<file path="config.mk">
export PLATFORM = asap7
export DESIGN_NAME = alu_result_stage
export DESIGN_NICKNAME = d
export VERILOG_FILES = /design/src/rtl/alu_result_stage.sv
export SDC_FILE = /design/constraint.sdc
export NUM_CORES = 1
export LEC_CHECK = 0
export CAP_MARGIN = 25
export CORE_ASPECT_RATIO = 1.2
export CORE_MARGIN = 3
export CORE_UTILIZATION = 31
export CORNER = TC
export DETAILED_ROUTE_END_ITERATION = 16
export DONT_BUFFER_PORTS = 1
export HOLD_SLACK_MARGIN = 5.0
export PLACE_DENSITY = 0.51
export SLEW_MARGIN = 20
export SYNTH_ARGS = -nofsm -noshare
export SYNTH_HDL_FRONTEND = slang
export SYNTH_SLANG_ARGS = --single-unit
export TNS_END_PERCENT = 1
</file>
<file path="constraint.sdc">
# times in ps, capacitances in fF
create_clock -name clk -period 360 [get_ports clk]
set_input_delay 54 -clock clk [delete_from_list [all_inputs] [get_ports clk]]
set_output_delay 54 -clock clk [all_outputs]
set_load 2 [all_outputs]
</file>
<file path="src/rtl/alu_result_stage.sv">
// alu_result_stage: 2-entry skid FIFO between ALU and writeback, with PSW update on pop and error trap.
// Optional `ALU_RESULT_BYPASS_EN exposes the youngest buffered entry on byp_* ports.
`ifndef WORD_LENGTH
`define WORD_LENGTH 24
`endif
module alu_result_stage (
  input  logic                    clk,
  input  logic                    rst,
  input  logic                    in_valid,
  output logic                    in_ready,
  input  logic [0:`WORD_LENGTH-1] r,
  input  logic                    c,
  input  logic                    n,
  input  logic                    z,
  input  logic                    err,
  input  logic [4:0]              in_dest,
  input  logic                    flush,
  output logic                    out_valid,
  output logic [0:`WORD_LENGTH-1] out_r,
  output logic [4:0]              out_dest,
  input  logic                    out_ready,
  output logic                    psw_c,
  output logic                    psw_n,
  output logic                    psw_z,
  output logic                    trap,
  output logic [4:0]              trap_dest
`ifdef ALU_RESULT_BYPASS_EN
  ,
  output logic                    byp_valid,
  output logic [4:0]              byp_dest,
  output logic [0:`WORD_LENGTH-1] byp_r
`endif
);
  typedef enum logic [1:0] {EMPTY, ONE, TWO} state_t;
  typedef struct packed {
    logic [0:`WORD_LENGTH-1] r;
    logic                    c;
    logic                    n;
    logic                    z;
    logic [4:0]              dest;
  } entry_t;
  state_t state, nxt;
  entry_t e0, e1, new_e;
  logic accept, push, pop;
  assign new_e = '{r: r, c: c, n: n, z: z, dest: in_dest};
  assign accept = in_valid && in_ready;
  assign push = accept && !err && !flush;
  assign pop = out_valid && out_ready && !flush;
  assign out_valid = state != EMPTY;
  assign out_r = out_valid ? e0.r : '0;
  assign out_dest = out_valid ? e0.dest : '0;
  always_comb
    nxt = flush ? EMPTY :
          (push && !pop) ? (state == EMPTY ? ONE : TWO) :
          (pop && !push) ? (state == TWO ? ONE : EMPTY) : state;
  // e0 is always the head; e1 only holds the second entry while in TWO
  always_ff @(posedge clk or negedge rst) begin
    if (!rst) begin
      state <= EMPTY;
      in_ready <= 1'b0;
      e0 <= '0;
      e1 <= '0;
      psw_c <= 1'b0;
      psw_n <= 1'b0;
      psw_z <= 1'b0;
      trap <= 1'b0;
      trap_dest <= '0;
    end else begin
      state <= nxt;
      in_ready <= nxt != TWO;
      trap <= accept && err;
      if (accept && err) trap_dest <= in_dest;
      if (pop) {psw_c, psw_n, psw_z} <= {e0.c, e0.n, e0.z};
      if ((push && state == EMPTY) || (push && pop && state == ONE)) e0 <= new_e;
      else if (pop && state == TWO) e0 <= e1;
      if (push && !pop && state == ONE) e1 <= new_e;
    end
  end
`ifdef ALU_RESULT_BYPASS_EN
  assign byp_valid = state != EMPTY;
  assign byp_dest = state == TWO ? e1.dest : state == ONE ? e0.dest : '0;
  assign byp_r = state == TWO ? e1.r : state == ONE ? e0.r : '0;
`endif
endmodule

</file>
## Word level (Yosys, flattened, before mapping)

Index checks and enable logic that the tools add are counted.

- Word-level logic and storage cells: 50
- Input port bits: 38
- Bits in registers: 76
- Output and inout port bits: 40

- Equality and inequality tests: 3
- Reductions and logical operators: 21
- Multiplexer cells: 9

Operators with widths:

| cell | count |
|---|---|
| $mux W32 | 2 |
| $mux W24 | 1 |
| $logic_and A1 B1 Y1 | 13 |
| $mux W2 | 4 |
| $mux W5 | 1 |
| $logic_not A1 Y1 | 4 |
| $reduce_bool A2 Y1 | 2 |
| $eq A2 B1 Y1 const B | 1 |
| $eq A2 B2 Y1 const B | 1 |
| $logic_not A2 Y1 | 1 |
| $ne A2 B2 Y1 const B | 1 |
| $logic_or A1 B1 Y1 | 1 |
| $mux W1 | 1 |

## Logic depth before layout (Yosys ltp)

Gate-level depths: netlist of the first run.

- Word-level depth: 9
- Gate-level depth with buffers: 6

## Worst setup path after synthesis of the first run

OpenSTA, ideal clock, no wires.

- Kind: reg2reg
- Start: register state[0]
- End: register e0[11] (netlist bit)
- Arrival: 214.9 ps
- Path slack: 124.6 ps
- Period minus slack after synthesis: 235.4 ps
- Stages on the path, launching flop included: 7
- Path buffers: 2
- Library setup time: 20.5 ps
- Path through: DFFASRHQNx1 -> BUFx6f -> OA21x2 -> AND4x2 -> BUFx3 -> AND2x2 -> AO221x2

- Longest elaborated chain between the ends: 7
- Elaborated cells on any way between the ends: 13
- Classes of those cells: eq/ne: 2; mux: 1; reduce/logical: 10

Ends and longest elaborated chain:

| what | line | RTL |
|---|---|---|
| start: declaration | 42 | `state_t state, nxt;` |
| start signal: assignment | 69 | `state <= nxt;` |
| $reduce_bool A2 Y1 | 49 | `assign out_valid = state != EMPTY;` |
| $logic_and A1 B1 Y1 (2 in series) | 48 | `assign pop = out_valid && out_ready && !flush;` |
| $logic_and A1 B1 Y1 (2 in series) | 74 | `if ((push && state == EMPTY) \|\| (push && pop && state == ONE)) e0 <= new_e;` |
| $logic_or A1 B1 Y1 | 74 |  |
| $mux W32 / $reduce_bool A2 Y1 (equally long branches) | - |  |
| end signal: assignment | 74 |  |
| end: declaration | 43 | `entry_t e0, e1, new_e;` |

Parallel ways exist; a longest one is shown, timed or not.
A chain may end at the register's enable or synchronous reset.

## Final worst setup path of the first run

- Start: register state[0]
- End: output port out_r[5] (netlist bit)

- Longest elaborated chain between the ends: 2

Ends and longest elaborated chain:

| what | line | RTL |
|---|---|---|
| $reduce_bool A2 Y1 | 49 |  |
| $mux W24 | 50 | `assign out_r = out_valid ? e0.r : '0;` |
| end: declaration | 19 | `` output logic [0:`WORD_LENGTH-1] out_r, `` |

No other way between the ends.

==> impl_metrics.toml, run 1 <==
[detailed_routing]
wl_per_cell_um = 2.375
drt-initial-drc-count = 69
routed_wl_um = 1399
avgViaCountPerCell = 6.358
vias = 3745
drt_first_pass_iters = 5
drc = 0
antenna_left = 0

[setup_path]
path_buf_inv = 1
r2r_end = "e0[22]$_DFFE_PN0P_"
crit_fanout = 31
path_cells = "NAND2x1 -> BUFx3 -> AND2x2"
timing_worst_setup_path_type = "flop to primary output"
start_kind = "flop"
path_delay_family = "flip-flops"
slowest_stage = "DFFASRHQNx1"
r2r_start = "state[0]$_DFF_PN0_"
cp.arrival_ps = 280
critPathCaptureType = "primary output"
r2r_cells = 5
required_ps = 306
cp-startpoint = "state[0]$_DFF_PN0_"
reg2reg_slack_ps = 69
slowest_delay_ps = 87

[global_route]
grt.total_usage_pct = 4.541
grt_overflow = 0
grtUsagem4_pct = 2.003
grt_pass1_wl_um = 2054
grt_busiest_layer = "M2"
gr-usage-m2_pct = 9.573
grt_max_degree = 77
m3_usage_pct = 8.399
grt_pass1_vias = 3436

[finish]
drive_gt1_share_pct = 32.99
final_util_pct = 37.70
final_nets = 518
final_cells = 589
area_growth_pct = 17.06
antenna_cells = 0

[timing]
fin_crit_ps = 333.9
relSlewSlack_pct = 57.45
rsz0062_at_grt = "false"
max_freq_ghz = 2.995
finClkSkew_ps = 3.739
finalCritPeriodShare_pct = 92.75
setup_tns_ps = 0
setup_viol = 0
worstMarginPinSlew_ps = 136.2
slew_violations = 0
hold_viol = 0

[place]
hpwl_um = 895.2
io_buffers = 0
finalWeightedCongestion = 0.5344
place_inst = 536

[cts]
cts_tree = "done"
clkLatencyLatePin_ps = 62
htree_levels = 3
hold_buffers = 36
cts_buffers = 9
cts_setup_buffers = 0
root_buffer = "BUFx4"
clk_pin_slew_ps = 25
cts.sinks = 76
cts_max_path_buffers = 2

[pwr]
p_leak_uw = 0.04136
pwr_density_cell_nw_per_um2 = 9944
ir_drop_mv = 2.285

[floorplanning]
start_util_pct = 32.21
chipWidth_um = 18.10
die_h_um = 20.52
die-area_sq_um = 371.4
io_pins = 78
placementRows = 52
core_area_sq_um = 169.1

[job]
drv_cap = 0

[min_path]
min_from = "in_dest[2]"
hp-class = "primary input to flop"
hold_end = "trap_dest[2]$_DFFE_PN0P_"
hold_depth = 2

[yosys]
yosysWarnings = 1
synth_seq_cells = 76
postSynthCellCount = 376
synth-seq-area-share_pct = 52.90
postSynthAreaPerCell_sq_um = 0.1448
synth_cell_type_count = 23
syn-cell-area_sq_um = 54.46

[outcome]
status = "completed"
cells by family after synthesis:
logic type	after synthesis	synth area share, %
DFF	76	52.90
and+or+nand+nor	115	18.74
buffers and inverters	104	10.68
other	1	0.08032
AOI/OAI and AO/OA	79	17.30
xor gates and xnor gates	1	0.2945
area by class of cell:
class | count | area [sq um]
multi-input combinational | 195 | 19.79
fill | 852 | 105.3
inverter | 79 | 3.485
tie | 76 | 3.324
tap | 104 | 3.033
timing repair buffer | 43 | 3.383
clock buffer | 14 | 1.779
sequential | 76 | 28.81
clock inverter | 2 | 0.1458
placed cells by master (no fill, tap or decap), types with 6 or more instances in the layout:
master and instances:
INVx1 78, DFFASRHQNx1 76, TIEHIx1 76, AND2x2 61, AO21x1 38, BUFx2 37
AND3x1 34, AO221x2 30, BUFx4 9, NOR2x1 7, NAND2x1 6
cell usage after synthesis:
master / instances / area, sq um
DFFASRHQNx1: 76 / 28.81
NOR2x2: 1 / 0.1458
INVx3: 1 / 0.07290
TIEHIx1: 1 / 0.04374
AO221x1: 2 / 0.2916
BUFx3: 10 / 0.8748
NAND2x1: 6 / 0.5249
AND4x1: 1 / 0.1021
OA21x2: 5 / 0.5103
NOR2x1: 7 / 0.6124
AO22x1: 1 / 0.1312
BUFx6f: 5 / 0.7290
XOR2x2: 1 / 0.1604
AND3x1: 34 / 2.974
OR3x1: 2 / 0.1750
AND4x2: 2 / 0.2333
BUFx2: 10 / 0.7290
AO221x2: 30 / 4.811
OR4x1: 1 / 0.1021
AND2x2: 61 / 5.336
INVx1: 78 / 3.412
AOI21x1: 3 / 0.3499
AO21x1: 38 / 3.324
metal layers:
| metal | vias up | wire length [um] | share of wire (%) |
|---|---|---|---|
| M1 | 1346 | - | - |
| M2 | 2109 | 529 | 38 |
| M3 | 229 | 621 | 44 |
| M4 | 61 | 146 | 10 |
| M5 | 0 | 101 | 7.2 |
| M6 | 0 | 0 | 0 |
| M7 | - | 0 | 0 |
how the worst max path moves through the flow:
stage,depth (start not counted),end,slack (ps)
after floorplan,6,e0[11]$_DFFE_PN0P_,125
after global placement,5,e0[7]$_DFFE_PN0P_,76
after detailed placement,5,e0[7]$_DFFE_PN0P_,71
after CTS,3,out_r[11],28
after global routing,3,out_r[5],10
final,3,out_r[5],26
state kept, by name (all words and copies together) (netlist names):
| name | flops |
|---|---|
| e0 | 32 |
| e1 | 32 |
| trap_dest | 5 |
| state | 2 |
| in_ready | 1 |
| psw_c | 1 |
| psw_n | 1 |
| psw_z | 1 |
| trap | 1 |
worst reg2reg max path, stage by stage, from the launching register on:
cell and delay (ps):
DFFASRHQNx1 86, OA21x2 35, AND4x2 42, BUFx3 52, AND2x2 38, AO221x2 21
power by group:
part	switching, uW	internal [uW]	total (uW)	leakage [uW]
logic	83.6	69.2	153	0.0263
clock network	87.4	93.8	181	0.00246
registers	18.8	281	300	0.0126
per-stage QoR:
stage	setup WS, ps	hold slack, ps	total power (uW)	area [sq um]
floorplan	124.6	32.84	433.2	57.74
global placement	75.82	35.85	445.4	59.02
detailed placement	71.33	35.91	446.7	59.02
CTS	28.02	6.452	639.1	63.67
global route	10.15	7.206	657.4	63.74
finish	26.09	10.85	633.8	63.74
(Power assumes the default switching activity.)
==> run 2: changes to the inputs <==
--- a/config.mk
+++ b/config.mk
@@ -6,6 +6,8 @@
 export NUM_CORES = 1
 export LEC_CHECK = 0
 export CAP_MARGIN = 25
+export CELL_PAD_IN_SITES_DETAIL_PLACEMENT = 0
+export CELL_PAD_IN_SITES_GLOBAL_PLACEMENT = 1
 export CORE_ASPECT_RATIO = 1.2
 export CORE_MARGIN = 3
 export CORE_UTILIZATION = 31
@@ -13,7 +15,7 @@
 export DETAILED_ROUTE_END_ITERATION = 16
 export DONT_BUFFER_PORTS = 1
 export HOLD_SLACK_MARGIN = 5.0
-export PLACE_DENSITY = 0.51
+export PLACE_DENSITY = 0.59
 export SLEW_MARGIN = 20
 export SYNTH_ARGS = -nofsm -noshare
 export SYNTH_HDL_FRONTEND = slang
==> impl_metrics.toml, run 2 (synthesis gave the netlist of run 1 again) <==
[outcome]
status = "completed"

[pwr]
ir_drop_mv = 2.093
pwr_density_cell_nw_per_um2 = 9979
p_leak_uw = 0.04141
fin_total_pwr_uw = 636.7

[timing]
max_freq_ghz = 2.990
slew_violations = 0
setup_tns_ps = 0
fin_crit_ps = 334.5
finalCritPeriodShare_pct = 92.91
hold_viol = 0
relSlewSlack_pct = 53.40
finClkSkew_ps = 3.934
setup_viol = 0
rsz0062_at_grt = "false"
holdWs_ps = 8.400
layout_setup_ws_ps = 25.54
worstMarginPinSlew_ps = 149.1

[setup_path]
cp-endpoint = "out_dest[3]"
r2r_start = "state[0]$_DFF_PN0_"
cp.arrival_ps = 280
start_kind = "flop"
cp-startpoint = "state[0]$_DFF_PN0_"
path_cells = "NAND2x2 -> BUFx6f -> AND2x2"
slowest_delay_ps = 92
required_ps = 306
reg2reg_slack_ps = 42
crit_fanout = 22
r2r_cells = 3
timing_worst_setup_path_type = "flop to primary output"
critPathCaptureType = "primary output"
slowest_stage = "DFFASRHQNx1"
r2r_end = "e0[12]$_DFFE_PN0P_"

[cts]
cts_tree = "done"
cts.sinks = 76
root_buffer = "BUFx4"
cts_buffers = 9
clkLatencyLatePin_ps = 63
clk_pin_slew_ps = 24
htree_levels = 3
cts_max_path_buffers = 2
cts_setup_buffers = 0

[detailed_routing]
antenna_left = 0
routed_wl_um = 1401
wl_per_cell_um = 2.383
avgViaCountPerCell = 6.430
drc = 0
drt-initial-drc-count = 102
drt_first_pass_iters = 3
vias = 3781

[global_route]
grt_max_degree = 77
grt_pass1_wl_um = 2024
m3_usage_pct = 8.399
gr-usage-m2_pct = 9.198
grt_overflow = 0
grtUsagem4_pct = 2.140
grt.total_usage_pct = 4.491
grt_busiest_layer = "M2"
grt_pass1_vias = 3407

[finish]
antenna_cells = 0
final_util_pct = 37.74
final_common_cell = "INVx1"
final_nets = 517
drive_gt1_share_pct = 33.06
top_regs = "e0 (32), e1 (32), trap_dest (5)"
final_cell_mix = "INVx1, DFFASRHQNx1, TIEHIx1"
area_growth_pct = 17.16

[floorplanning]
die_h_um = 20.52
chipWidth_um = 18.10
placementRows = 52
io_pins = 78
start_util_pct = 32.21
core_area_sq_um = 169.1
die-area_sq_um = 371.4

[place]
io_buffers = 0
hpwl_um = 912.9
dp_slack_ps = 55.11
finalWeightedCongestion = 0.5245

[job]
drv_cap = 0

[min_path]
hp-class = "primary input to flop"
==> run 2: worst min path at each step <==
stage                     from                  endpoint  cells past startpoint
CTS                      r[10]        e0[21]$_DFFE_PN0P_                      2
detailed placement         rst            trap$_DFF_PN0_                      0
global placement           rst            trap$_DFF_PN0_                      0
global route        in_dest[2]  trap_dest[2]$_DFFE_PN0P_                      2
finish                   r[10]        e0[21]$_DFFE_PN0P_                      2
floorplan                  rst         e0[0]$_DFFE_PN0P_                      0
==> run 2: what timing repair did <==
item	CTS	global route
hold buffers	36	0
setup endpoints to repair	0	21
hold endpoints to repair	114	0
==> run 2: critical path, delay by kind of cell (launching register included) <==
family | cells | cell delay (ps)
buf+inv | 1 | 33
flops | 1 | 92
simple gates | 2 | 79
==> run 2: cell type report <==
cell class	instances	area [sq um]
Clock buffer	14	1.852
Clock inverter	2	0.1458
Fill cell	856	105.3
Inverter	79	3.485
Multi-Input combinational cell	195	19.84
Sequential cell	76	28.81
Tap cell	104	3.033
Tie cell	76	3.324
Timing Repair Buffer	42	3.310
==> run 2: power by group <==
group,internal [uW],leakage [uW],total [uW],switching [uW]
combinational,69.4,0.0262,153,83.4
clock,97.9,0.00256,184,85.6
sequential,281,0.0126,300,19.3
total,448,0.0414,637,188
==> run 2: per-layer routing <==
metal	wire length (um)	vias to the layer above
M7	0	-
M6	0	0
M5	109	0
M4	148	61
M3	624	209
M2	519	2167
M1	-	1344
==> run 2: stage by stage <==
stage / instance area (sq um) / std cells
2_1_floorplan: 57.74 / 451
3_3_place_gp: 59.02 / 536
3_5_place_dp: 59.02 / 536
4_1_cts: 63.74 / 588
5_1_grt: 63.80 / 588
6_report: 63.80 / 588
==> run 3: changes to the inputs <==
--- a/config.mk
+++ b/config.mk
@@ -14,8 +14,9 @@
 export CORNER = TC
 export DETAILED_ROUTE_END_ITERATION = 16
 export DONT_BUFFER_PORTS = 1
+export GPL_TIMING_DRIVEN = 0
 export HOLD_SLACK_MARGIN = 5.0
-export PLACE_DENSITY = 0.59
+export PLACE_DENSITY = 0.61
 export SLEW_MARGIN = 20
 export SYNTH_ARGS = -nofsm -noshare
 export SYNTH_HDL_FRONTEND = slang
==> constraint.sdc (replaced) <==
# times in ps, capacitances in fF
create_clock -name clk -period 270 [get_ports clk]
set_input_delay 40.5 -clock clk [delete_from_list [all_inputs] [get_ports clk]]
set_output_delay 40.5 -clock clk [all_outputs]
set_load 2 [all_outputs]
==> impl_metrics.toml, run 3 (synthesis gave the netlist of run 1 again) <==
[setup_path]
r2r_end = "e0[3]$_DFFE_PN0P_"
critPathCaptureType = "flop"
required_ps = 316
r2r_cells = 7
timing_worst_setup_path_type = "flop to flop"
reg2reg_slack_ps = -3
cp-startpoint = "state[0]$_DFF_PN0_"
r2r_start = "state[0]$_DFF_PN0_"
cp-endpoint = "e0[3]$_DFFE_PN0P_"
cp.arrival_ps = 320
start_kind = "flop"
crit_fanout = 10

[pwr]
p_seq_share_pct = 46.3
pwr_density_cell_nw_per_um2 = 12480
combPwrFrac_pct = 27.2
p_leak_uw = 0.04920
p_int_uw = 603.3
power_switching_uw = 257.4
switching_share_pct = 29.90
p_clk_share_pct = 26.5
ir_drop_mv = 2.586

[detailed_routing]
routed_wl_um = 1409
drt_first_pass_iters = 4
antenna_left = 0
avgViaCountPerCell = 6.078
wl_per_cell_um = 2.188
drc = 0
vias = 3914
drt-initial-drc-count = 105

[min_path]
hp-class = "primary input to flop"

[cts]
cts_max_path_buffers = 2
cts_buffers = 9
clk_pin_slew_ps = 22
cts.sinks = 76
clkLatencyLatePin_ps = 64
htree_levels = 3
root_buffer = "BUFx4"
cts_tree = "done"

[timing]
max_freq_ghz = 3.660
setup_viol = 35
hold_viol = 0
slew_violations = 0
rsz0062_at_grt = "true"
holdWs_ps = 8.599
finClkSkew_ps = 4.007
finalCritPeriodShare_pct = 101.2
fin_crit_ps = 273.2
layout_setup_ws_ps = -3.191
worstMarginPinSlew_ps = 115.7
relSlewSlack_pct = 63.86

[global_route]
grt_pass1_wl_um = 2113
grt_overflow = 0
grt.total_usage_pct = 4.680
grt_pass1_vias = 3790
grt_max_degree = 68

[finish]
fillers = 835
antenna_cells = 0
final_cell_mix = "INVx1, BUFx2, DFFASRHQNx1, TIEHIx1, AND2x2"
final_common_cell = "INVx1"
final_nets = 573
final_cells = 644
drive_gt1_share_pct = 40.00
top_regs = "e0 (32), e1 (32), trap_dest (5)"
final_util_pct = 40.81
area_growth_pct = 26.69

[floorplanning]
core_area_sq_um = 169.1
die_h_um = 20.52
start_util_pct = 32.21
placementRows = 52
chipWidth_um = 18.10
die-area_sq_um = 371.4
io_pins = 78

[outcome]
status = "finished with violations"
violations = "setup timing"

[job]
drv_cap = 0

[place]
place_inst = 555
finalWeightedCongestion = 0.5333
io_buffers = 0
hpwl_um = 1021
run 3: cell types whose count changed in the layout (fill, tap and decap cells not counted), sizes merged:
cell  delta
BUF     +58
INV      -2
run 3: through the flow:
stage | setup TNS (ps) | power [uW] | cell area, sq um | worst slack [ps]
after global placement | 0 | 600.7 | 60.77 | 16.64
after detailed placement | 0 | 603.4 | 60.77 | 14.14
after CTS | -159.8 | 865.1 | 67.83 | -6.047
after floorplan | 0 | 577.5 | 57.74 | 34.63
after global routing | -588.6 | 896.2 | 68.99 | -13.63
final | -44.25 | 860.7 | 68.99 | -3.191
run 3: critical path, cell delays in order (launching register included):
cell         delay, ps
DFFASRHQNx1         61
BUFx6f              21
BUFx3               20
OA21x2              22
AND4x2              50
BUFx3               35
AND2x2              25
AO221x2             20
run 3: power by group through the flow:
stage / combinational [uW] / sequential, uW / clock (uW)
floorplan: 172 / 405 / 0
global placement: 193 / 407 / 0
detailed placement: 196 / 407 / 0
CTS: 233 / 399 / 233
global route: 250 / 403 / 244
finish: 234 / 399 / 228
run 3: how the worst min path moves through the flow:
stage	from	to	depth (start not counted)
floorplan	rst	e0[0]$_DFFE_PN0P_	0
global placement	rst	trap_dest[0]$_DFFE_PN0P_	0
detailed placement	rst	trap_dest[1]$_DFFE_PN0P_	0
CTS	err	trap$_DFF_PN0_	2
global route	r[11]	e1[20]$_DFFE_PN0P_	3
finish	r[11]	e1[20]$_DFFE_PN0P_	3
run 3: final cells by class:
type	count	area, sq um	share of cell area (%)
Multi-Input combinational cell	195	20.48	29.69
Sequential cell	76	28.81	41.76
Tie cell	76	3.324	4.818
Timing Repair Buffer	73	5.511	7.988
Tap cell	104	3.033	4.396
Inverter	79	3.485	5.051
Clock buffer	16	1.793	2.599
Buffer	25	2.552	3.698
run 3: metal layers:
layer / up-vias / wire length (um) / GRT usage [%]
M1: 1456 / - / -
M3: 216 / 666 / 9.175
M4: 60 / 146 / 2.161
M2: 2182 / 495 / 9.042
M5: 0 / 102 / 2.615
M7: - / 0 / 0
M6: 0 / 0 / 0
run 3: repair_timing:
item / in CTS / in global routing
pin swaps: 1 / 1
endpoints found under the hold margin: 148 / 16
endpoints found under the setup margin: 30 / 59
setup buffers: 4 / 0
hold buffers: 51 / 16
gates cloned: 2 / 0
